### src/rtl/mskaes_serial_wrapper.sv
// mskaes_serial_wrapper: serial beat loader/unloader around a masked AES core using the shbus layout
module mskaes_serial_wrapper #(
  parameter int d = 2,
  parameter int W = 32
) (
  input  logic             clk,
  input  logic             nrst,
  input  logic             in_valid,
  output logic             in_ready,
  input  logic [W*d-1:0]   in_data,
  output logic             out_valid,
  input  logic             out_ready,
  output logic [W*d-1:0]   out_data,
  output logic             out_last,
  output logic             busy,
  output logic             core_valid_in,
  input  logic             core_ready,
  input  logic             core_cipher_valid,
  output logic [128*d-1:0] core_plaintext,
  output logic [128*d-1:0] core_key,
  input  logic [128*d-1:0] core_ciphertext
);
  localparam int NW = 128 / W;
  localparam int KW = $clog2(2 * NW);
  localparam int MW = NW > 1 ? $clog2(NW) : 1;
  localparam logic [1:0] LOAD  = 2'd0;
  localparam logic [1:0] START = 2'd1;
  localparam logic [1:0] WAIT  = 2'd2;
  localparam logic [1:0] DRAIN = 2'd3;

  logic [1:0]       state_q, state_d;
  logic [KW-1:0]    k_q, k_d;
  logic [MW-1:0]    m_q, m_d;
  logic [128*d-1:0] pt_q, pt_d, key_q, key_d, buf_q, buf_d;
  logic             ld, acc, k_last, m_last;

  assign ld            = state_q == LOAD && in_valid;
  assign acc           = state_q == DRAIN && out_ready;
  assign k_last        = k_q == KW'(2 * NW - 1);
  assign m_last        = m_q == MW'(NW - 1);
  assign in_ready      = state_q == LOAD;
  assign busy          = state_q != LOAD;
  assign core_valid_in = state_q == START && core_ready;
  assign out_valid     = state_q == DRAIN;
  assign out_last      = out_valid && m_last;
  assign core_plaintext = pt_q;
  assign core_key       = key_q;

  // Scatter the incoming word of every share into its interleaved shbus positions
  always_comb begin
    pt_d  = pt_q;
    key_d = key_q;
    for (int w = 0; w < NW; w++)
      for (int i = 0; i < d; i++)
        for (int j = 0; j < W; j++) begin
          if (ld && k_q == KW'(w)) pt_d[(W*w+j)*d+i] = in_data[W*i+j];
          if (ld && k_q == KW'(w + NW)) key_d[(W*w+j)*d+i] = in_data[W*i+j];
        end
  end

  // Gather word m of every share back out of the captured ciphertext; zero outside DRAIN
  always_comb begin
    out_data = '0;
    for (int w = 0; w < NW; w++)
      for (int i = 0; i < d; i++)
        for (int j = 0; j < W; j++)
          if (out_valid && m_q == MW'(w)) out_data[W*i+j] = buf_q[(W*w+j)*d+i];
  end

  // Sequencing: load beats, start the core once, wait for ciphertext, drain beats
  always_comb begin
    k_d   = ld ? (k_last ? '0 : k_q + KW'(1)) : k_q;
    m_d   = acc ? (m_last ? '0 : m_q + MW'(1)) : m_q;
    buf_d = (state_q == WAIT && core_cipher_valid) ? core_ciphertext : buf_q;
    state_d = state_q;
    case (state_q)
      LOAD:    state_d = (ld && k_last) ? START : LOAD;
      START:   state_d = core_ready ? WAIT : START;
      WAIT:    state_d = core_cipher_valid ? DRAIN : WAIT;
      default: state_d = (acc && m_last) ? LOAD : DRAIN;
    endcase
  end

  // State and data registers, all cleared by reset so a partial block is discarded
  always_ff @(posedge clk or negedge nrst) begin
    if (!nrst) begin
      state_q <= LOAD;
      k_q     <= '0;
      m_q     <= '0;
      pt_q    <= '0;
      key_q   <= '0;
      buf_q   <= '0;
    end else begin
      state_q <= state_d;
      k_q     <= k_d;
      m_q     <= m_d;
      pt_q    <= pt_d;
      key_q   <= key_d;
      buf_q   <= buf_d;
    end
  end
endmodule

### config.mk
export PLATFORM = asap7
export DESIGN_NAME = mskaes_serial_wrapper
export DESIGN_NICKNAME = d
export VERILOG_FILES = /design/src/rtl/mskaes_serial_wrapper.sv
export SDC_FILE = /design/constraint.sdc
export NUM_CORES = 1
export LEC_CHECK = 0
export ABC_AREA = 1
export BUFFER_PORTS_ARGS = -buffer_cell BUFx2_ASAP7_75t_R
export CORE_UTILIZATION = 51
export CORNER = TC
export CTS_CLUSTER_DIAMETER = 40
export DETAILED_ROUTE_END_ITERATION = 10
export GPL_ROUTABILITY_DRIVEN = 0
export HOLD_SLACK_MARGIN = 10.0
export PLACE_DENSITY = 0.79
export SETUP_SLACK_MARGIN = 50.0
export SYNTH_ARGS = -nofsm -noshare
export SYNTH_HDL_FRONTEND = slang
export SYNTH_SLANG_ARGS = --single-unit
### constraint.sdc
# times in ps, capacitances in fF
create_clock -name clk -period 260 [get_ports clk]
set_input_delay 0 -clock clk [delete_from_list [all_inputs] [get_ports clk]]
set_output_delay 0 -clock clk [all_outputs]
set_load 1 [all_outputs]
## Word level (Yosys, flattened, before mapping)

Cells that the tools add are included.

| operators by class | value |
|---|---|
| add/sub/neg operators | 2 |
| equal/unequal tests | 13 |
| muxes and demuxes | 263 |
| reductions and logical operators | 21 |

Operators by type and width:

| kind | number |
|---|---|
| 1-bit two-way mux | 258 |
| 1-bit logical AND | 17 |
| 3-bit == test, second input constant | 4 |
| 2-bit == test, second input constant | 4 |
| 3-bit by 2-bit == test with 1-bit output, second input constant | 2 |
| 2-bit two-way mux | 3 |
| 2-bit case mux with 3 select lines | 1 |
| 2-bit by 1-bit == test with 1-bit output, second input constant | 2 |
| 2-bit zero test | 2 |
| 3-bit by 1-bit adder with 3-bit output, second input constant | 1 |
| 3-bit by 1-bit == test with 1-bit output, second input constant | 1 |
| 3-bit zero test | 1 |
| 3-bit two-way mux | 1 |
| 2-bit by 1-bit adder with 2-bit output, second input constant | 1 |
| 2-bit nonzero test | 1 |

| storage, ports and cells | value |
|---|---|
| register bits | 775 |

## Logic depth before layout (Yosys ltp)

Gate-level depths: netlist (run 1).

| depth | value |
|---|---|
| depth after elaboration | 6 |
| gate-level depth with buffers | 8 |

## Worst setup path before layout (run 1)

No wires, ideal clock.

| path | value |
|---|---|
| path kind | flip-flop to flip-flop |
| start point | reg state_q[1] |
| end point | reg key_q[192], in the netlist core_key[192] |
| library setup time | 27.2 ps |
| arrival | 241.8 ps |
| path slack | -9.1 ps |
| stages on the path, launching flop included | 7 |
| path buffers | 2 |
| path through | DFFASRHQNx1 -> AND3x4 -> NAND2x1 -> BUFx2 -> BUFx2 -> OAI21x1 -> OAI21x1 |

| on the way | value |
|---|---|
| longest elaborated chain between the ends | 3 |

RTL lines:

| element | RTL line | RTL |
|---|---|---|
| start: declaration | 31 | `logic [1:0] state_q, state_d;` |
| start signal: assignment | 94 | `state_q <= state_d;` |
| 2-bit zero test | 37 | `assign ld = state_q == LOAD && in_valid;` |
| 1-bit logical AND | 37 |  |
| 1-bit logical AND | 57 | `if (ld && k_q == KW'(w + NW)) key_d[(W*w+j)*d+i] = in_data[W*i+j];` |
| end signal: assignment | 98 | `key_q <= key_d;` |
| end: declaration | 34 | `logic [128*d-1:0] pt_q, pt_d, key_q, key_d, buf_q, buf_d;` |

Every way passes these cells.
A chain may end at the register's enable or synchronous reset.

## Worst setup path in the final report (run 1)

| path | value |
|---|---|
| start point | reg state_q[1] |
| end point | out out_data[47] |

| on the way | value |
|---|---|
| longest elaborated chain between the ends | 6 |
| elaborated cells between the ends (all ways) | 9 |

RTL lines:

| element | RTL line | RTL |
|---|---|---|
| 2-bit == test * | 44 | `assign out_valid = state_q == DRAIN;` |
| 1-bit logical AND | 67 | `if (out_valid && m_q == MW'(w)) out_data[W*i+j] = buf_q[(W*w+j)*d+i];` |
| 1-bit two-way mux (3 in a row) | 67 |  |
| 1-bit two-way mux * | 67 |  |
| end: declaration | 13 | `output logic [W*d-1:0] out_data,` |

Mark *: on every way between the ends. The rest lies on a longest branch, timed or not.

==> impl_summary.txt, run 1 <==
----------------------------------------------------
[Outcome]
  Result of the run ... finished with violations
  Violated checks ... setup timing

[Worst setup path]
  Required time of the critical path ... 260 ps
  Max Fanout on Critical Path ... 14
  Buffers and inverters on the worst path ... 5
  Top delay family on crit path ... buffers and inverters
  Worst-path cell chain ... BUFx3, NOR2x2, BUFx6f, INVx6, BUFx12f, OR3x1, NAND3x1, BUFx2
  Arrival time worst endpoint ... 395 ps
  Crit-path slowest cell ... DFFASRHQNx1
  CP endpoint kind ... output pin
  Launching element type of the critical path ... flip-flop
  Category of the critical setup timing path ... reg2out
  Worst path max stage delay ... 66 ps

[Global route]
  Final global-route overflow total ... 0
  First-pass GRT wire length ... 28200 um
  Via count of the first global-routing pass ... 45300
  Largest net degree at the start of global routing ... 85
  GRT Util Overall ... 18.7%

[Synth]
  Warning count from the yosys run ... 1
  Number of standard cells after synthesis ... 3651
  Sequential fraction of the synthesis area ... 52.9%
  Avg Cell Area, Syn ... 0.152 sq um
  Flip-flop and latch count after synthesis ... 775
  Distinct cells, synth ... 23
  Combined area of all synthesized cells ... 556 sq um

[Pwr]
  Power density cells ... 23400 nW/um^2
  IR drop worst, VDD ... 11300 uV
  Share of power burned in combinational logic ... 53.4%
  Relative contribution of the clock network to total power ... 13.1%
  Sequential Power Share ... 33.5%
  Leakage power ... 0.659 uW
  Share of total power consumed by net switching ... 43.7%
  Switching power summed over all nets ... 8780 uW
  Cell-internal power ... 11300 uW

[Timing]
  Total count of max-transition violations in the final report ... 0
  Minimum setup slack in the final design ... -135 ps
  Maximum clock frequency ... 2530 MHz
  Minimum clock period ... 395 ps
  Total of endpoints with negative setup slack in the final report ... 836
  Period Utilization, post-route ... 152%
  Clock skew after layout ... 12.3 ps
  Slew at the pin with the worst max-slew slack ... 287 ps
  Unrepaired setup endpoints after global routing ... yes
  Final Hold Viols ... 0
  Worst-case headroom to the max-slew limit ... 10.3%

[Clocking]
  Clock buffer count from CTS ... 43
  TritonCTS clock tree ... done
  Clock-pin transition on the worst setup and hold timing paths ... 20 ps
  Num Clock Sinks ... 775
  Clock latency on the worst-skew pair ... 109 ps
  CTS root buffer ... BUFx8
  H-tree levels ... 2
  Number of buffers on the longest clock path ... 3

[Final layout]
  Multi-input combinational cell area ... 216 sq um
  Number of fill cells in the layout ... 3368
  Ant. Diodes ... 0
  Area growth from synthesis to layout ... 54.2%
  Final Instance Area ... 856 sq um
  Final Net Count ... 7675
  Final core occ ... 79.6%
  Fraction of final layout cells sized beyond drive strength 1 ... 44.6%
  Flip-flop and latch area ... 294 sq um

[Floorplanning]
  Die Wd ... 35.0 um
  Core Rows ... 121
  Number of top-level pins ... 907
  Height of the chip ... 35.0 um
  CORE AREA ... 1080 sq um
  Total die area ... 1230 sq um
  Initial cell density of the core ... 51.6%

[Route]
  Number of iterations in the first detailed-routing pass ... 4
  Via density ... 7.87
  Average wire per standard cell ... 3.50 um
  DRC marker count from the first detailed-route iteration ... 1939
  DR vias ... 60500
  Drt total wl ... 26900 um
  Count of antenna-violating nets left after detailed routing ... 0
  Total DRC errors in the routed layout ... 0

[Placement]
  HPWL after DPL ... 12400 um
  Post-placement cell area ... 673 sq um
  Count of buffers from port buffering ... 906

[Worst hold path]
  Hold/Removal Path Class ... in2reg

[Flow run]
  Max Cap Violations ... 0

----------------------------------------------------
area by class of cell:
class                   instances  area share [%]
flip-flops and latches        775            34.3
repair buffers               3134            30.1
multi-input cells            1963            25.2
tie cells                     775            3.96
inverters                     655            3.40
clock buffers                  60            1.81
well taps                     303            1.03
clock inverters                16           0.194
repair inverters                2          0.0306
per-stage QoR:
| stage | total power (uW) | TNS [ps] | hold slack [ps] | worst slack [ps] | cells |
|---|---|---|---|---|---|
| final | 20100 | -31457 | 13.3 | -135 | 7683 |
| after global routing | 20300 | -35815 | 11.8 | -141 | 7683 |
| after CTS | 18200 | -17199 | -56.1 | -109 | 6816 |
| after detailed placement | 15300 | -1491 | 23.1 | -16.9 | 5591 |
| after global placement | 15200 | -461 | 21.3 | -10.8 | 5591 |
| after floorplan | 12600 | 0 | -21.2 | 3.32 | 4425 |
sequential cells by signal (all words and copies together) (netlist names):
name / cells
buf_q: 256
core_key: 256
state_q: 2
m_q: 2
k_q: 3
core_plaintext: 256
repair_timing:
| item | 4_1_cts | 5_1_grt |
|---|---|---|
| pin swaps | 11 | 47 |
| gates cloned | 4 | 50 |
| endpoints found under the hold margin | 1550 | 215 |
| hold buffers | 1138 | 754 |
| setup buffers | 7 | 63 |
| endpoints found under the setup margin | 1314 | 1355 |
tightest hold or removal path, delay by kind of cell:
family	cells	cell delay, ps
AOI/OAI and AO/OA	1	22
buffers and inverters	4	114
cells in the final DEF, fill, tap and decap left out, types with 4 or more instances in the layout:
| master | Yosys | final |
|---|---|---|
| DFFASRHQNx1 | 775 | 775 |
| NOR2x1 | 387 | 346 |
| BUFx12f | 0 | 80 |
| OAI21x1 | 1024 | 1024 |
| INVx3 | 2 | 12 |
| AO21x1 | 258 | 258 |
| NAND3x1 | 64 | 64 |
| BUFx6f | 22 | 111 |
| NOR3x2 | 0 | 5 |
| BUFx4 | 0 | 18 |
| NOR3x1 | 65 | 60 |
| BUFx4f | 4 | 11 |
| INVx1 | 651 | 644 |
| BUFx24 | 0 | 4 |
| BUFx2 | 207 | 2773 |
| BUFx16f | 0 | 40 |
| NAND2x1 | 71 | 70 |
| NAND2x2 | 9 | 14 |
| BUFx3 | 28 | 134 |
| OR3x1 | 65 | 65 |
| TIEHIx1 | 1 | 775 |
| NOR2x2 | 3 | 44 |
| BUFx8 | 0 | 9 |
| INVx4 | 0 | 7 |
| BUFx10 | 0 | 14 |
worst paths after layout:
kind                                     start             endpoint  slack, ps  depth (start not counted)
max in group asynchronous                 nrst         core_key[99]        109                          7
min in group asynchronous                 nrst   core_plaintext[37]         25                          7
min reg2reg                core_plaintext[185]  core_plaintext[185]         65                          3
max                                 state_q[1]         out_data[47]       -135                          8
max reg2reg                         state_q[0]           buf_q[235]        -76                         11
min                                in_data[18]   core_plaintext[36]         13                          5
routing by layer:
layer / track usage (%) / routed length [um]
M3: 38.4 / 12700
M6: 0.125 / 82
M4: 9.46 / 5360
M5: 6.67 / 3040
M2: 37.9 / 5680
M7: 0.0316 / 34
power groups by stage:
stage / registers [uW] / logic (uW) / clock network [uW]
floorplan: 6480 / 6120 / 0
global placement: 6560 / 8600 / 0
detailed placement: 6580 / 8710 / 0
CTS: 6510 / 9140 / 2540
global route: 6740 / 10900 / 2670
finish: 6720 / 10700 / 2620
synth_stat cells, drive strengths merged:
| master | number | area, sq um |
|---|---|---|
| NOR3 | 65 | 10.4 |
| AOI21 | 2 | 0.233 |
| OAI21 | 1024 | 119 |
| NAND3 | 64 | 10.3 |
| INV | 655 | 28.7 |
| BUF | 261 | 21.2 |
| NAND2 | 80 | 7.52 |
| DFFASRHQN | 775 | 294 |
| AND3 | 4 | 0.467 |
| OR3 | 65 | 5.69 |
| TIEHI | 1 | 0.0437 |
| XOR2 | 3 | 0.481 |
| AO21 | 258 | 22.6 |
| AND2 | 4 | 0.350 |
| NOR2 | 390 | 34.3 |
logic make-up (layout without fill, tap and decap cells):
group,after synthesis,count (layout),synth area share [%]
and+or+nand+nor,672,676,12.4
xor gates and xnor gates,3,3,0.0866
AOI/OAI and AO/OA,1284,1284,25.6
buffers and inverters,916,3867,8.99
DFF,775,775,52.9
other,1,775,0.00787
Power figures use the tool's default switching activity.
==> inputs of run 2 (changes only) <==
==> constraint.sdc (replaced) <==
# times in ps, capacitances in fF
create_clock -name clk -period 260 [get_ports clk]
set_input_delay 26 -clock clk [delete_from_list [all_inputs] [get_ports clk]]
set_output_delay 26 -clock clk [all_outputs]
set_load 1 [all_outputs]
==> run 2 against run 1 <==
  * The run still ends with setup timing unresolved
  * Routed wire length down 15%
  * Maximum frequency down 2.0%
  * Critical path depth unchanged
  * Worst setup slack worse by 8.2 ps
  * Design area down 5.2%
  * Worst hold slack about the same
  * Clock-buffer cell count up 4
  * Flip-flop and latch count unchanged
  * Global-route usage up 0.23 points
  * Clock skew down 1.2 ps
  * Sequential share of layout area up 1.9 points
  * Register-to-register slack better by 4 ps
  * Critical path type unchanged
  * Critical endpoint is now out_data[32]
  * Highest routed layer unchanged
==> impl_summary.txt, run 2 (synthesized netlist as in run 1, its figures left out) <==
----------------------------------------------------
[Route]
  Total DRC errors in the routed layout ... 0 (unchanged)
  Number of iterations in the first detailed-routing pass ... 7 (+3)
  Average wire per standard cell ... 3.18 um (-9.2%)
  Via density ... 7.68 (-2.4%)
  DR vias ... 54900 (-9.2%)
  DRC marker count from the first detailed-route iteration ... 1551 (-20%)
  Drt total wl ... 22700 um (-15%)
  Count of antenna-violating nets left after detailed routing ... 0 (unchanged)

[Global route]
  First-pass GRT wire length ... 28400 um (+0.88%)
  GRT Util Overall ... 18.9% (+0.23 points)
  Via count of the first global-routing pass ... 45300 (-0.084%)
  Final global-route overflow total ... 0 (unchanged)
  Largest net degree at the start of global routing ... 77 (-9.4%)

[Worst setup path]
  Max Fanout on Critical Path ... 9 (-5)
  Buffers and inverters on the worst path ... 3 (-2)
  Required time of the critical path ... 234 ps (-26 ps)
  Category of the critical setup timing path ... reg2out
  Crit-path slowest cell ... DFFASRHQNx1
  Launching element type of the critical path ... flip-flop
  Top delay family on crit path ... simple AND/OR/NAND/NOR gates
  CP endpoint kind ... output pin
  Worst-path cell chain ... NOR2x2, NAND2x1, BUFx6f, BUFx12f, NOR2x1, NOR2x1, NAND3x1, BUFx2
  Arrival time worst endpoint ... 378 ps (-18 ps)
  Most Frequent Cell on Critical Path ... NOR2x1
  Worst path max stage delay ... 72 ps (+6 ps)

[Floorplanning]
  Height of the chip ... 35.0 um (unchanged)
  Number of top-level pins ... 907 (unchanged)
  Total die area ... 1230 sq um (unchanged)
  Core Rows ... 121 (unchanged)
  Die Wd ... 35.0 um (unchanged)
  Initial cell density of the core ... 51.6% (unchanged)
  CORE AREA ... 1080 sq um (unchanged)

[Timing]
  Final Hold Viols ... 0 (unchanged)
  Unrepaired setup endpoints after global routing ... yes
  Slew at the pin with the worst max-slew slack ... 207 ps (-80.6 ps)
  Maximum clock frequency ... 2480 MHz (-2.0%)
  Total of endpoints with negative setup slack in the final report ... 840 (+0.48%)
  Clock skew after layout ... 11.2 ps (-1.16 ps)
  Total count of max-transition violations in the final report ... 0 (unchanged)
  Worst-case headroom to the max-slew limit ... 35.4% (+25 points)
  Period Utilization, post-route ... 155% (+3.2 points)
  Minimum clock period ... 404 ps (+8.25 ps)
  Setup Total Neg Slack ... -46330 ps (-14873 ps)
  Minimum setup slack in the final design ... -144 ps (-8.25 ps)

[Final layout]
  Area growth from synthesis to layout ... 46.1%
  Leading cell types in the layout, fill and taps excluded ... 2287 x BUFx2, 1024 x OAI21x1, 775 x DFFASRHQNx1, 775 x TIEHIx1, 642 x INVx1
  Non-filler instance count after layout ... 7150 (-6.9%)
  Fraction of final layout cells sized beyond drive strength 1 ... 39.8% (-4.8 points)
  Number of fill cells in the layout ... 3945 (+17%)
  Ant. Diodes ... 0 (unchanged)
  Final Net Count ... 7142 (-6.9%)
  Commonest non-fill, non-tap cell in the layout ... BUFx2

[Placement]
  Dpl ws ... -23.6 ps (-6.62 ps)
  HPWL after DPL ... 12400 um (-0.20%)
  Placed instance count ... 5586 (-0.089%)
  Count of buffers from port buffering ... 906 (unchanged)

[Pwr]
  IR drop worst, VDD ... 11400 uV (+0.77%)
  Total power consumption of the routed design ... 19200 uW (-4.3%)
  Power density cells ... 23700 nW/um^2 (+1.0%)
  Leakage power ... 0.614 uW (-6.8%)

[Flow run]
  Max Cap Violations ... 0 (unchanged)

[Clocking]
  H-tree levels ... 2 (unchanged)
  Clock buffer count from CTS ... 42 (-2.3%)
  CTS root buffer ... BUFx8
  Num Clock Sinks ... 775 (unchanged)
  Clock-pin transition on the worst setup and hold timing paths ... 21 ps (about the same)
  Number of buffers on the longest clock path ... 3 (unchanged)
  TritonCTS clock tree ... done
  Clock latency on the worst-skew pair ... 104 ps (-5 ps)

[Outcome]
  Violated checks ... setup timing
  Result of the run ... finished with violations

[Worst hold path]
  Hold/Removal Path Class ... in2reg

----------------------------------------------------
==> run 2: area by class of cell <==
type	count	area (sq um)	share of cell area [%]
Clock buffer	64	16.8	2.07
Clock inverter	11	1.37	0.169
Inverter	655	29.1	3.59
Multi-Input combinational cell	1960	213	26.2
Sequential cell	775	294	36.2
Tap cell	303	8.84	1.09
Tie cell	775	33.9	4.18
Timing Repair Buffer	2607	215	26.5
==> run 2: metal layers <==
metal	up-vias	global-route usage, %	wire length [um]
M6	10	0	41
M4	1397	9.56	4540
M7	-	0.108	35
M2	28600	38.6	5420
M3	7677	38.5	10900
M1	17100	-	-
M5	65	7.05	1780
==> run 2: repair_timing <==
item | CTS | global route
setup endpoints to repair | 1354 | 1354
setup buffers | 13 | 35
gates resized for setup | 61 | 161
cloned | 4 | 38
pin swaps | 7 | 25
hold buffers | 1137 | 262
hold endpoints to repair | 1464 | 119
==> run 2: where the power goes <==
group	total (uW)	leakage [uW]	internal [uW]	switching, uW
logic	9900	0.459	3950	5950
registers	6620	0.127	5680	946
clock network	2680	0.0275	1380	1300
total	19200	0.614	11000	8200
==> run 2: through the flow <==
step | hold slack [ps] | util (%) | cell area, sq um
global route | 7.87 | 75.4 | 812
floorplan | 4.84 | - | 595
CTS | -28.0 | 72.2 | 777
global placement | 28.7 | 62.3 | 671
finish | 13.2 | 75.4 | 812
detailed placement | 30.0 | 62.3 | 671
==> run 2: worst min-delay path: cells and delay by family <==
| family | cells | cell delay, ps |
|---|---|---|
| buf+inv | 4 | 93 |
| compound gates | 1 | 16 |
==> run 2: worst paths after layout <==
path / cells past startpoint / slack, ps / start / to
worst min register to register: 3 / 65 / core_plaintext[82] / core_plaintext[82]
max in group asynchronous: 7 / 64 / nrst / core_plaintext[252]
min in group asynchronous: 5 / 16 / nrst / core_plaintext[77]
worst max register to register: 11 / -72 / state_q[0] / buf_q[218]
worst max-delay path: 8 / -144 / state_q[0] / out_data[32]
worst min-delay path: 5 / 13 / in_data[36] / core_key[9]
==> inputs of run 3 (changes only) <==
--- a/config.mk
+++ b/config.mk
@@ -6,14 +6,14 @@
 export NUM_CORES = 1
 export LEC_CHECK = 0
 export ABC_AREA = 1
-export BUFFER_PORTS_ARGS = -buffer_cell BUFx2_ASAP7_75t_R
-export CORE_UTILIZATION = 51
+export BUFFER_PORTS_ARGS = -buffer_cell BUFx4_ASAP7_75t_R
+export CORE_UTILIZATION = 55
 export CORNER = TC
 export CTS_CLUSTER_DIAMETER = 40
 export DETAILED_ROUTE_END_ITERATION = 10
 export GPL_ROUTABILITY_DRIVEN = 0
 export HOLD_SLACK_MARGIN = 10.0
-export PLACE_DENSITY = 0.79
+export PLACE_DENSITY = 0.81
 export SETUP_SLACK_MARGIN = 50.0
 export SYNTH_ARGS = -nofsm -noshare
 export SYNTH_HDL_FRONTEND = slang
==> constraint.sdc (replaced) <==
# times in ps, capacitances in fF
create_clock -name clk -period 470 [get_ports clk]
set_input_delay 47 -clock clk [delete_from_list [all_inputs] [get_ports clk]]
set_output_delay 47 -clock clk [all_outputs]
set_load 1 [all_outputs]
==> run 3 against run 2 <==
  * The flow finishes with violations (slew limit)
  * Cell count shrank 10%
  * Via count is 14% lower
  * Sequential power down 45%
  * Core utilization up 1.3 points
  * Global-route usage decreased by 0.26 points
  * Largest power group unchanged
  * Die area fell by 6.9%
  * Flip-flop and latch count unchanged
  * Register-to-register slack improved by 130 ps
  * Total power shrank 43%
  * First-iteration DRC count fell by 11%
  * Clock power is 45% lower
  * Clock-buffer cell count unchanged
==> impl_summary.txt, run 3 (synthesized netlist as in run 1, its figures left out) <==
----------------------------------------------------
[Outcome]
  Result of the run ... finished with violations
  Violated checks ... slew limit

[Worst setup path]
  Required time of the critical path ... 423 ps (+189 ps)
  Endpoint of the most critical setup path ... out_data[31]
  Logic depth of the worst register-to-register path ... 8 (-3)
  Worst path max stage delay ... 69 ps (-3 ps)
  Arrival time worst endpoint ... 395 ps (+17 ps)
  Worst-path cell chain ... NOR2x2, AND3x4, BUFx24, NAND2x1, NAND3x1, BUFx4
  Setup slack of the most critical reg-to-reg path ... 55 ps (+128 ps)
  Buffers and inverters on the worst path ... 2 (-1)
  Top delay family on crit path ... simple AND/OR/NAND/NOR gates
  Crit-path slowest cell ... DFFASRHQNx1
  Worst Setup SP ... state_q[0]
  Launching element type of the critical path ... flip-flop
  RR Endpoint ... buf_q[127]
  Start of the worst register-to-register path ... state_q[0]
  Cell depth of the worst setup path ... 6 (-2)
  Max Fanout on Critical Path ... 32 (+23)
  Category of the critical setup timing path ... reg2out
  CP endpoint kind ... output pin

[Route]
  Via density ... 7.40 (-3.6%)
  Total DRC errors in the routed layout ... 0 (unchanged)
  WL M3 ... 9050 um (-17%)
  Number of iterations in the first detailed-routing pass ... 4 (-3)
  DR vias ... 47400 (-14%)
  Drt total wl ... 18700 um (-18%)
  Uppermost signal routing layer after detailed routing ... M7
  Routed wl M4 ... 3620 um (-20%)
  Average wire per standard cell ... 2.92 um (-8.2%)
  DRC marker count from the first detailed-route iteration ... 1377 (-11%)
  Post-route M2 wirelength ... 4970 um (-8.4%)
  Count of antenna-violating nets left after detailed routing ... 0 (unchanged)

[Final layout]
  Fraction of final layout cells sized beyond drive strength 1 ... 32.6% (-7.2 points)
  Area growth from synthesis to layout ... 38.6%
  Ant. Diodes ... 0 (unchanged)
  Final Instance Area ... 770 sq um (-5.2%)
  Commonest non-fill, non-tap cell in the layout ... OAI21x1
  Number of fill cells in the layout ... 4097 (+3.9%)
  Final Net Count ... 6399 (-10%)
  Non-filler instance count after layout ... 6400 (-10%)
  Leading cell types in the layout, fill and taps excluded ... 1024 x OAI21x1, 903 x BUFx4, 836 x BUFx2

[Clocking]
  Clock buffer count from CTS ... 43 (+2.4%)
  Clock-pin transition on the worst setup and hold timing paths ... 19 ps (-2 ps)
  Number of buffers on the longest clock path ... 3 (unchanged)
  CTS root buffer ... BUFx8
  TritonCTS clock tree ... done
  H-tree levels ... 2 (unchanged)
  Clock latency on the worst-skew pair ... 104 ps (about the same)
  Num Clock Sinks ... 775 (unchanged)

[Global route]
  Largest net degree at the start of global routing ... 193 (+150%)
  Via count of the first global-routing pass ... 41900 (-7.5%)
  First-pass GRT wire length ... 26400 um (-7.1%)
  GRT Util Overall ... 18.7% (-0.26 points)
  Final global-route overflow total ... 0 (unchanged)

[Placement]
  Count of buffers from port buffering ... 906 (unchanged)
  Placed instance count ... 5454 (-2.4%)
  HPWL after DPL ... 11700 um (-5.0%)
  Post-placement cell area ... 682 sq um (+1.6%)

[Timing]
  Slew at the pin with the worst max-slew slack ... 325 ps (+119 ps)
  Worst-case headroom to the max-slew limit ... -1.71% (-37 points)
  Unrepaired setup endpoints after global routing ... yes
  Period Utilization, post-route ... 94.0%
  Final Hold Slack ... 13.0 ps (-0.192 ps)
  Setup Total Neg Slack ... 0 ps (+46330 ps)
  Maximum clock frequency ... 2260 MHz
  Total of endpoints with negative setup slack in the final report ... 0 (-100%)
  Total count of max-transition violations in the final report ... 13 (+13)
  Minimum clock period ... 442 ps
  Clock skew after layout ... 9.84 ps (-1.31 ps)
  Final Hold Viols ... 0 (unchanged)

[Worst hold path]
  Source of the worst hold timing path ... in_data[50]
  Hold/Removal Path Class ... in2reg

[Floorplanning]
  Die Wd ... 33.8 um (-3.5%)
  CORE AREA ... 1000 sq um (-6.8%)
  Initial cell density of the core ... 55.4% (+3.8 points)
  Number of top-level pins ... 907 (unchanged)
  Core Rows ... 117 (-3.3%)
  Total die area ... 1140 sq um (-6.9%)
  Height of the chip ... 33.8 um (-3.5%)

[Pwr]
  Leakage power ... 0.564 uW (-8.0%)
  Power density cells ... 14200 nW/um^2 (-40%)
  IR drop worst, VDD ... 7170 uV (-37%)
  Total power consumption of the routed design ... 10900 uW (-43%)

[Flow run]
  Max Cap Violations ... 0 (unchanged)

----------------------------------------------------
==> run 3: metrics by stage <==
step	worst slack (ps)	utilization, %
2_1_floorplan	181	-
5_1_grt	7.33	76.7
4_1_cts	49.3	76.4
3_3_place_gp	93.1	68.0
3_5_place_dp	80.8	68.0
6_report	28.0	76.7
==> run 3: worst reg2reg max path: cells and delay by family, from the launching register on <==
| kind | cells | stage delay, ps |
|---|---|---|
| buffers and inverters | 4 | 110 |
| AO/OA/AOI/OAI | 1 | 31 |
| flip-flops | 1 | 69 |
| AND/OR/NAND/NOR | 3 | 193 |
==> run 3: worst min path at each step <==
| stage | end | cells past startpoint |
|---|---|---|
| 4_1_cts | core_key[233] | 3 |
| 3_3_place_gp | buf_q[0] | 1 |
| 3_5_place_dp | buf_q[47] | 1 |
| 5_1_grt | core_plaintext[37] | 3 |
| 6_report | core_key[229] | 3 |
| 2_1_floorplan | buf_q[0] | 0 |
==> run 3: final cells by class <==
type                            count  area (sq um)  share of cell area (%)
Timing Repair Buffer             1862           173                    22.5
Clock inverter                     15          1.71                   0.222
Clock buffer                       64          16.4                    2.13
Timing Repair inverter              1        0.0875                  0.0114
Tie cell                          775          33.9                    4.40
Sequential cell                   775           294                    38.2
Inverter                          655          29.0                    3.77
Multi-Input combinational cell   1960           213                    27.7
Tap cell                          293          8.54                    1.11
==> run 3: power breakdown <==
part | switching [uW] | internal, uW
Combinational | 3190 | 2620
Clock | 725 | 746
Sequential | 492 | 3140
==> run 3: metal layers <==
layer | global-route usage (%) | vias to the layer above
M2 | 39.1 | 25600
M1 | - | 15600
M3 | 37.4 | 5308
M6 | 0 | 4
M7 | 0 | -
M5 | 5.85 | 28
M4 | 10.2 | 774
==> run 3: timing repair <==
item                                    in CTS  in global routing
endpoints found under the setup margin      65                156
setup buffers                               18                  2
pin swaps                                    8                  7
hold buffers                               831                  1
gates cloned                                 9                  3
hold endpoints to repair                   745                  1
